`config.mk`:
```
export PLATFORM = asap7
export DESIGN_NAME = apb_event_logger
export DESIGN_NICKNAME = d
export VERILOG_FILES = /design/src/rtl/events_apb_pkg.sv /design/src/rtl/sat_counter.sv /design/src/rtl/apb_event_logger.sv
export SDC_FILE = /design/constraint.sdc
export NUM_CORES = 1
export LEC_CHECK = 0
export ABC_CLOCK_PERIOD_IN_PS = 360
export BUFFER_PORTS_ARGS = -buffer_cell BUFx2_ASAP7_75t_R
export CORE_ASPECT_RATIO = 0.7
export CORE_MARGIN = 3
export CORE_UTILIZATION = 35
export CORNER = BC
export CTS_CLUSTER_SIZE = 30
export DETAILED_ROUTE_END_ITERATION = 12
export SLEW_MARGIN = 10
export SYNTH_ARGS = -nofsm -noshare
export SYNTH_HDL_FRONTEND = slang
export SYNTH_SLANG_ARGS = --single-unit
```
`constraint.sdc`:
```
# times in ps, capacitances in fF
create_clock -name clk -period 360 [get_ports clk]
set_clock_uncertainty 15 [all_clocks]
set_input_delay 36 -clock clk [delete_from_list [all_inputs] [get_ports clk]]
set_output_delay 36 -clock clk [all_outputs]
set_load 10 [all_outputs]
```
`src/rtl/events_apb_pkg.sv`:
```
// +----------------------------------------------------------------------------+
// | events_apb_pkg : address map, bus state and source codes shared by the     |
// |                  event-to-APB master and the APB event logger.             |
// | Revision       : 1.0                                                       |
// +----------------------------------------------------------------------------+
`default_nettype none

package events_apb_pkg;

  localparam logic [31:0] A_ADDR   = 32'hABBA_0000;
  localparam logic [31:0] B_ADDR   = 32'hBAFF_0000;
  localparam logic [31:0] C_ADDR   = 32'hCAFE_0000;
  localparam logic [31:0] CLR_ADDR = 32'hC1EA_0000;

  typedef enum logic [0:0] {
    IDLE   = 1'b0,
    ACCESS = 1'b1
  } apb_state_t;

  localparam logic [1:0] SRC_NONE = 2'd0;
  localparam logic [1:0] SRC_A    = 2'd1;
  localparam logic [1:0] SRC_B    = 2'd2;
  localparam logic [1:0] SRC_C    = 2'd3;

endpackage

`default_nettype wire

```
`src/rtl/sat_counter.sv`:
```
// +----------------------------------------------------------------------------+
// | sat_counter : up-counter that holds at all-ones instead of wrapping.       |
// | Revision    : 1.0                                                          |
// +----------------------------------------------------------------------------+
`default_nettype none

module sat_counter #(
  parameter int CNT_W = 16
) (
  input  logic             clk,
  input  logic             reset,
  input  logic             i_inc,
  input  logic             i_clr,
  output logic [CNT_W-1:0] o_count
);

  localparam logic [CNT_W-1:0] C_MAX = '1;

  logic [CNT_W-1:0] r_count;

  always_ff @(posedge clk or negedge reset) begin
    if (!reset) begin
      r_count <= '0;
    end else if (i_clr) begin
      r_count <= '0;
    end else if (i_inc && (r_count != C_MAX)) begin
      r_count <= r_count + 1'b1;
    end
  end

  assign o_count = r_count;

endmodule

`default_nettype wire

```
`src/rtl/apb_event_logger.sv`:
```
// +----------------------------------------------------------------------------+
// | apb_event_logger : APB completer counting event writes per source, with    |
// |                    programmable wait states and error response.            |
// | Revision         : 1.0                                                     |
// +----------------------------------------------------------------------------+
`default_nettype none

module apb_event_logger
  import events_apb_pkg::*;
#(
  parameter int WAIT_CYCLES = 1,
  parameter int CNT_W       = 16
) (
  input  logic             clk,
  input  logic             reset,
  input  logic             apb_psel_i,
  input  logic             apb_penable_i,
  input  logic [31:0]      apb_paddr_i,
  input  logic             apb_pwrite_i,
  input  logic [31:0]      apb_pwdata_i,
  output logic             apb_pready_o,
  output logic [31:0]      apb_prdata_o,
  output logic             apb_pslverr_o,
  output logic [CNT_W-1:0] cnt_a_o,
  output logic [CNT_W-1:0] cnt_b_o,
  output logic [CNT_W-1:0] cnt_c_o,
  output logic [31:0]      last_pwdata_o,
  output logic [1:0]       last_src_o,
  output logic             err_pulse_o
);

  localparam logic [3:0] C_WAIT = 4'(WAIT_CYCLES);

  apb_state_t       r_state;
  apb_state_t       w_state_nxt;
  logic [3:0]       r_wait;
  logic [3:0]       w_wait_nxt;
  logic             w_setup;
  logic [31:0]      r_addr;
  logic [31:0]      r_wdata;
  logic             r_write;
  logic [31:0]      r_last_pwdata;
  logic [1:0]       r_last_src;
  logic             r_err_pulse;
  logic             w_pready;
  logic             w_complete;
  logic             w_hit_a;
  logic             w_hit_b;
  logic             w_hit_c;
  logic             w_hit_clr;
  logic             w_mapped;
  logic             w_clr;
  logic [2:0]       w_inc;
  logic [CNT_W-1:0] w_cnt [3];

  assign w_hit_a   = (r_addr == A_ADDR);
  assign w_hit_b   = (r_addr == B_ADDR);
  assign w_hit_c   = (r_addr == C_ADDR);
  assign w_hit_clr = (r_addr == CLR_ADDR);
  assign w_mapped  = w_hit_a | w_hit_b | w_hit_c | w_hit_clr;

  // pready comes from registered state only, so WAIT_CYCLES=0 completes in one access cycle
  assign w_pready   = (r_state == ACCESS) && (r_wait == 4'd0);
  assign w_complete = w_pready && apb_psel_i && apb_penable_i;

  always_ff @(posedge clk or negedge reset) begin
    if (!reset) begin
      r_state <= IDLE;
      r_wait  <= 4'd0;
    end else begin
      r_state <= w_state_nxt;
      r_wait  <= w_wait_nxt;
    end
  end

  always_comb begin
    w_state_nxt = r_state;
    w_wait_nxt  = r_wait;
    w_setup     = 1'b0;
    case (r_state)
      IDLE: begin
        if (apb_psel_i && !apb_penable_i) begin
          w_state_nxt = ACCESS;
          w_wait_nxt  = C_WAIT;
          w_setup     = 1'b1;
        end
      end
      ACCESS: begin
        if (!apb_psel_i) begin
          w_state_nxt = IDLE;
        end else begin
          if (r_wait != 4'd0) begin
            w_wait_nxt = r_wait - 4'd1;
          end
          if (w_complete) begin
            w_state_nxt = IDLE;
          end
        end
      end
      default: w_state_nxt = IDLE;
    endcase
  end

  always_ff @(posedge clk or negedge reset) begin
    if (!reset) begin
      r_addr  <= 32'd0;
      r_wdata <= 32'd0;
      r_write <= 1'b0;
    end else if (w_setup) begin
      r_addr  <= apb_paddr_i;
      r_wdata <= apb_pwdata_i;
      r_write <= apb_pwrite_i;
    end
  end

  assign w_clr = w_complete && r_write && w_hit_clr;
  assign w_inc = {3{w_complete && r_write}} & {w_hit_c, w_hit_b, w_hit_a};

  for (genvar gi = 0; gi < 3; gi++) begin : g_cnt
    sat_counter #(
      .CNT_W (CNT_W)
    ) u_cnt (
      .clk     (clk),
      .reset   (reset),
      .i_inc   (w_inc[gi]),
      .i_clr   (w_clr),
      .o_count (w_cnt[gi])
    );
  end

  always_ff @(posedge clk or negedge reset) begin
    if (!reset) begin
      r_last_pwdata <= 32'd0;
      r_last_src    <= SRC_NONE;
      r_err_pulse   <= 1'b0;
    end else begin
      r_err_pulse <= w_complete && !w_mapped;
      if (w_clr) begin
        r_last_pwdata <= 32'd0;
        r_last_src    <= SRC_NONE;
      end else if (w_inc != 3'b000) begin
        r_last_pwdata <= r_wdata;
        r_last_src    <= w_hit_a ? SRC_A : (w_hit_b ? SRC_B : SRC_C);
      end
    end
  end

  always_comb begin
    apb_prdata_o = 32'd0;
    if (w_pready && !r_write) begin
      if (w_hit_a) begin
        apb_prdata_o = 32'(w_cnt[0]);
      end else if (w_hit_b) begin
        apb_prdata_o = 32'(w_cnt[1]);
      end else if (w_hit_c) begin
        apb_prdata_o = 32'(w_cnt[2]);
      end else if (w_hit_clr) begin
        apb_prdata_o = {30'd0, r_last_src};
      end
    end
  end

  assign apb_pready_o  = w_pready;
  assign apb_pslverr_o = w_pready && !w_mapped;
  assign cnt_a_o       = w_cnt[0];
  assign cnt_b_o       = w_cnt[1];
  assign cnt_c_o       = w_cnt[2];
  assign last_pwdata_o = r_last_pwdata;
  assign last_src_o    = r_last_src;
  assign err_pulse_o   = r_err_pulse;

endmodule

`default_nettype wire
```
==> results.py <==
metrics = {
    "die": {
        "fp-row-count": 56,
        "die-area_um2": 598,
        "die_h_um": 21.4,
        "top_level_ports": 186,
        "start_util": 0.356,
        "coreArea_um2": 331,
        "dieWidth_um": 28.0,
    },
    "routing": {
        "vias": 9792,
        "wire_per_inst_um": 2.43,
        "m4_length_um": 380,
        "wl_m2_um": 1290,
        "drtIter0Drc": 234,
        "wirelength_um": 3520,
        "avgViaCountPerCell": 6.75,
        "drc": 0,
        "drtPass1Iterations": 4,
        "routed-wl-m3_um": 1620,
        "ant_nets": 0,
    },
    "placement": {
        "gp_congestion": 0.556,
        "port_buffers": 169,
        "dp_slack_ps": 36.4,
        "post-dp-hpwl_um": 2630,
    },
    "clock_tree": {
        "tritoncts": "done",
        "cts_buffer_depth": 2,
        "cts_sinks": 153,
        "clk_latency_ps": 71,
        "cts_buffers": 17,
        "root_buffer": "BUFx8",
        "cts-htree-levels": 4,
        "clkTransAtPathRegs_ps": 11,
    },
    "setup_path": {
        "critPathRequiredTime_ps": 309,
        "worst-r2r-cell-count": 8,
        "crit_fanout": 18,
        "start_kind": "register",
        "arrival_ps": 303,
        "critPathCaptureType": "primary output",
        "critPathKind": "reg -> out",
    },
    "power": {
        "swShare": 0.300,
        "netSwitchingPower_w": 0.000528,
        "power_frac_clock": 0.471,
        "p_seq_frac": 0.354,
        "powerDensity_nw_per_um2": 10900,
        "total_power_w": 0.00176,
        "p_leak_nw": 90.3,
        "pwr-share-comb": 0.175,
        "ir_drop_mv": 7.18,
        "power.internal_w": 0.00124,
    },
    "synthesis": {
        "netlist_area_um2": 118,
        "synth_area_leader_cell": "DFFASRHQNx1",
        "synth_flop_cell": "DFFASRHQNx1",
        "synthTopCellsByCount": "DFFASRHQNx1, INVx1, NOR2x1",
        "synth_warnings": 1,
        "avgSynthCellArea_um2": 0.147,
        "synthTopCellsByArea": "DFFASRHQNx1, NOR2x1, AO21x1",
        "seq_area_frac_synth": 0.491,
        "ys_ff_latch": 153,
        "async_flop_share": 1.00,
        "yosysTopAreaCellShare": 0.491,
        "yosysMostFrequentCell": "DFFASRHQNx1",
        "synth_cell_types": 40,
        "synthCells": 801,
    },
    "final_layout": {
        "drive_above_1_share": 0.397,
        "final_nets": 1394,
        "insertedDiodeCount": 0,
        "final_core_util": 0.489,
        "fillers": 1726,
        "syn_to_final_growth_pct": 37.2,
    },
    "global_route": {
        "m3_usage": 0.133,
        "grt_max_degree": 61,
        "use_m2": 0.150,
        "grt_use_m4": 0.0303,
        "grt-ovfl-total": 0,
        "grt_pass1_vias": 8863,
        "busiest_layer": "M2",
        "grt_pass1_wl_um": 5190,
        "grtUsageTotal": 0.0697,
    },
    "timing": {
        "fin_crit_ps": 354,
        "finalSetupViolCount": 0,
        "finalCritPeriodShare": 0.983,
        "rsz0062_at_grt": "yes",
        "hold_ws_ps": -0.256,
        "worst_slack_ps": 6.24,
        "hold_violations": 2,
        "worst_slew_pin_slew_ps": 207,
        "max_freq_mhz": 2830,
        "maxSlewHeadroom": 0.353,
        "finalMaxSlewViolations": 0,
    },
    "hold_path": {
        "holdPathStages": 5,
        "hold_path.class": "in -> reg",
    },
    "outcome": {
        "outcome": "complete, but fails checks",
        "violations": "hold timing",
    },
    "run": {
        "cap_violations": 0,
    },
}
path summary, 6_finish.rpt:
| path | to | slack, ps | from |
|---|---|---|---|
| worst max-delay path | apb_prdata_o[7] | 6 | r_addr[27] |
| worst min-delay path | r_addr[8] | -0.3 | apb_paddr_i[8] |
| worst max register to register | last_pwdata_o[1] | 37 | r_addr[27] |
| worst min register to register | last_pwdata_o[5] | 20 | r_wdata[5] |
| max in group asynchronous | last_pwdata_o[1] | 252 | reset |
| min in group asynchronous | g_cnt[2].u_cnt.o_count[15] | 4 | reset |
routing by layer:
metal / share of wire / vias to the layer above
M1: - / 3642
M2: 0.37 / 5382
M3: 0.46 / 600
M4: 0.11 / 166
M5: 0.065 / 2
M6: 0 / 0
M7: 0 / -
power by group through the flow:
stage / Sequential [W] / Clock (W) / Combinational, W
after CTS: 0.000626 / 0.000834 / 0.000301
after global routing: 0.000628 / 0.000859 / 0.000324
after floorplan: 0.000630 / 0 / 0.000172
final: 0.000625 / 0.000830 / 0.000309
after global placement: 0.000637 / 0 / 0.000209
after detailed placement: 0.000638 / 0 / 0.000209
through the flow:
stage          hold WS (ps)  instance area (um2)  instances  TNS (ps)
2_1_floorplan          4.10                  125        968         0
3_3_place_gp           22.5                  138       1203         0
3_5_place_dp           22.2                  138       1203         0
4_1_cts               0.168                  161       1444         0
5_1_grt                1.41                  162       1450     -1.13
6_report             -0.256                  162       1450         0
cell families after synthesis:
group / share of synthesized area
xor+xnor: 0.00815
compound gates: 0.197
flops: 0.491
other cells: 0.000740
buf+inv: 0.0831
simple gates: 0.220
state kept, by name (all words and copies together), names as in the netlist:
name and count:
err_pulse_o 1, g_cnt.u_cnt.o_count 48, r_wdata 32, r_wait 4
last_pwdata_o 32, r_state 1, r_write 1, r_addr 32
last_src_o 2
final cells by class:
type | instances | area [um2] | area share
Inverter | 107 | 4.69 | 0.0290
Multi-Input combinational cell | 476 | 50.7 | 0.313
Clock buffer | 20 | 5.95 | 0.0367
Clock inverter | 12 | 1.88 | 0.0116
Tap cell | 112 | 3.27 | 0.0201
Sequential cell | 153 | 58.0 | 0.358
Timing Repair Buffer | 401 | 30.2 | 0.186
Tie cell | 169 | 7.39 | 0.0456
critical path, cell delays in order (launching register included):
cell and delay [ps]:
DFFASRHQNx1 51, OR3x1 24, OR4x1 36, OR4x2 35
BUFx6f 17, OA222x2 28, NOR2x1 7, BUFx2 28
placed cells by master, fill, tap and decap left out, types with 8 or more instances in the layout:
cell,netlist,final
OA21x2,12,12
AND3x1,32,30
NOR2x1,100,100
AO21x1,86,86
OR3x1,31,31
OA222x2,14,14
OA211x2,13,13
INVx1,106,106
OR4x1,28,27
TIEHIx1,1,153
DFFASRHQNx1,153,153
OR5x1,8,8
NAND2x1,14,11
BUFx2,49,365
TIELOx1,1,16
BUFx16f,0,16
AND2x2,18,18
AND4x1,16,16
OAI21x1,10,10
BUFx3,5,28
OR2x2,10,10
OAI22x1,35,35
AO31x2,10,10
what timing repair did:
item | in CTS | in global routing
pin swaps | 1 | 2
setup buffers | 5 | 6
endpoints found under the hold margin | 113 | 0
resized for setup | 6 | 8
setup endpoints to repair | 17 | 16
hold buffers | 204 | 0
(Power assumes the default switching activity.)
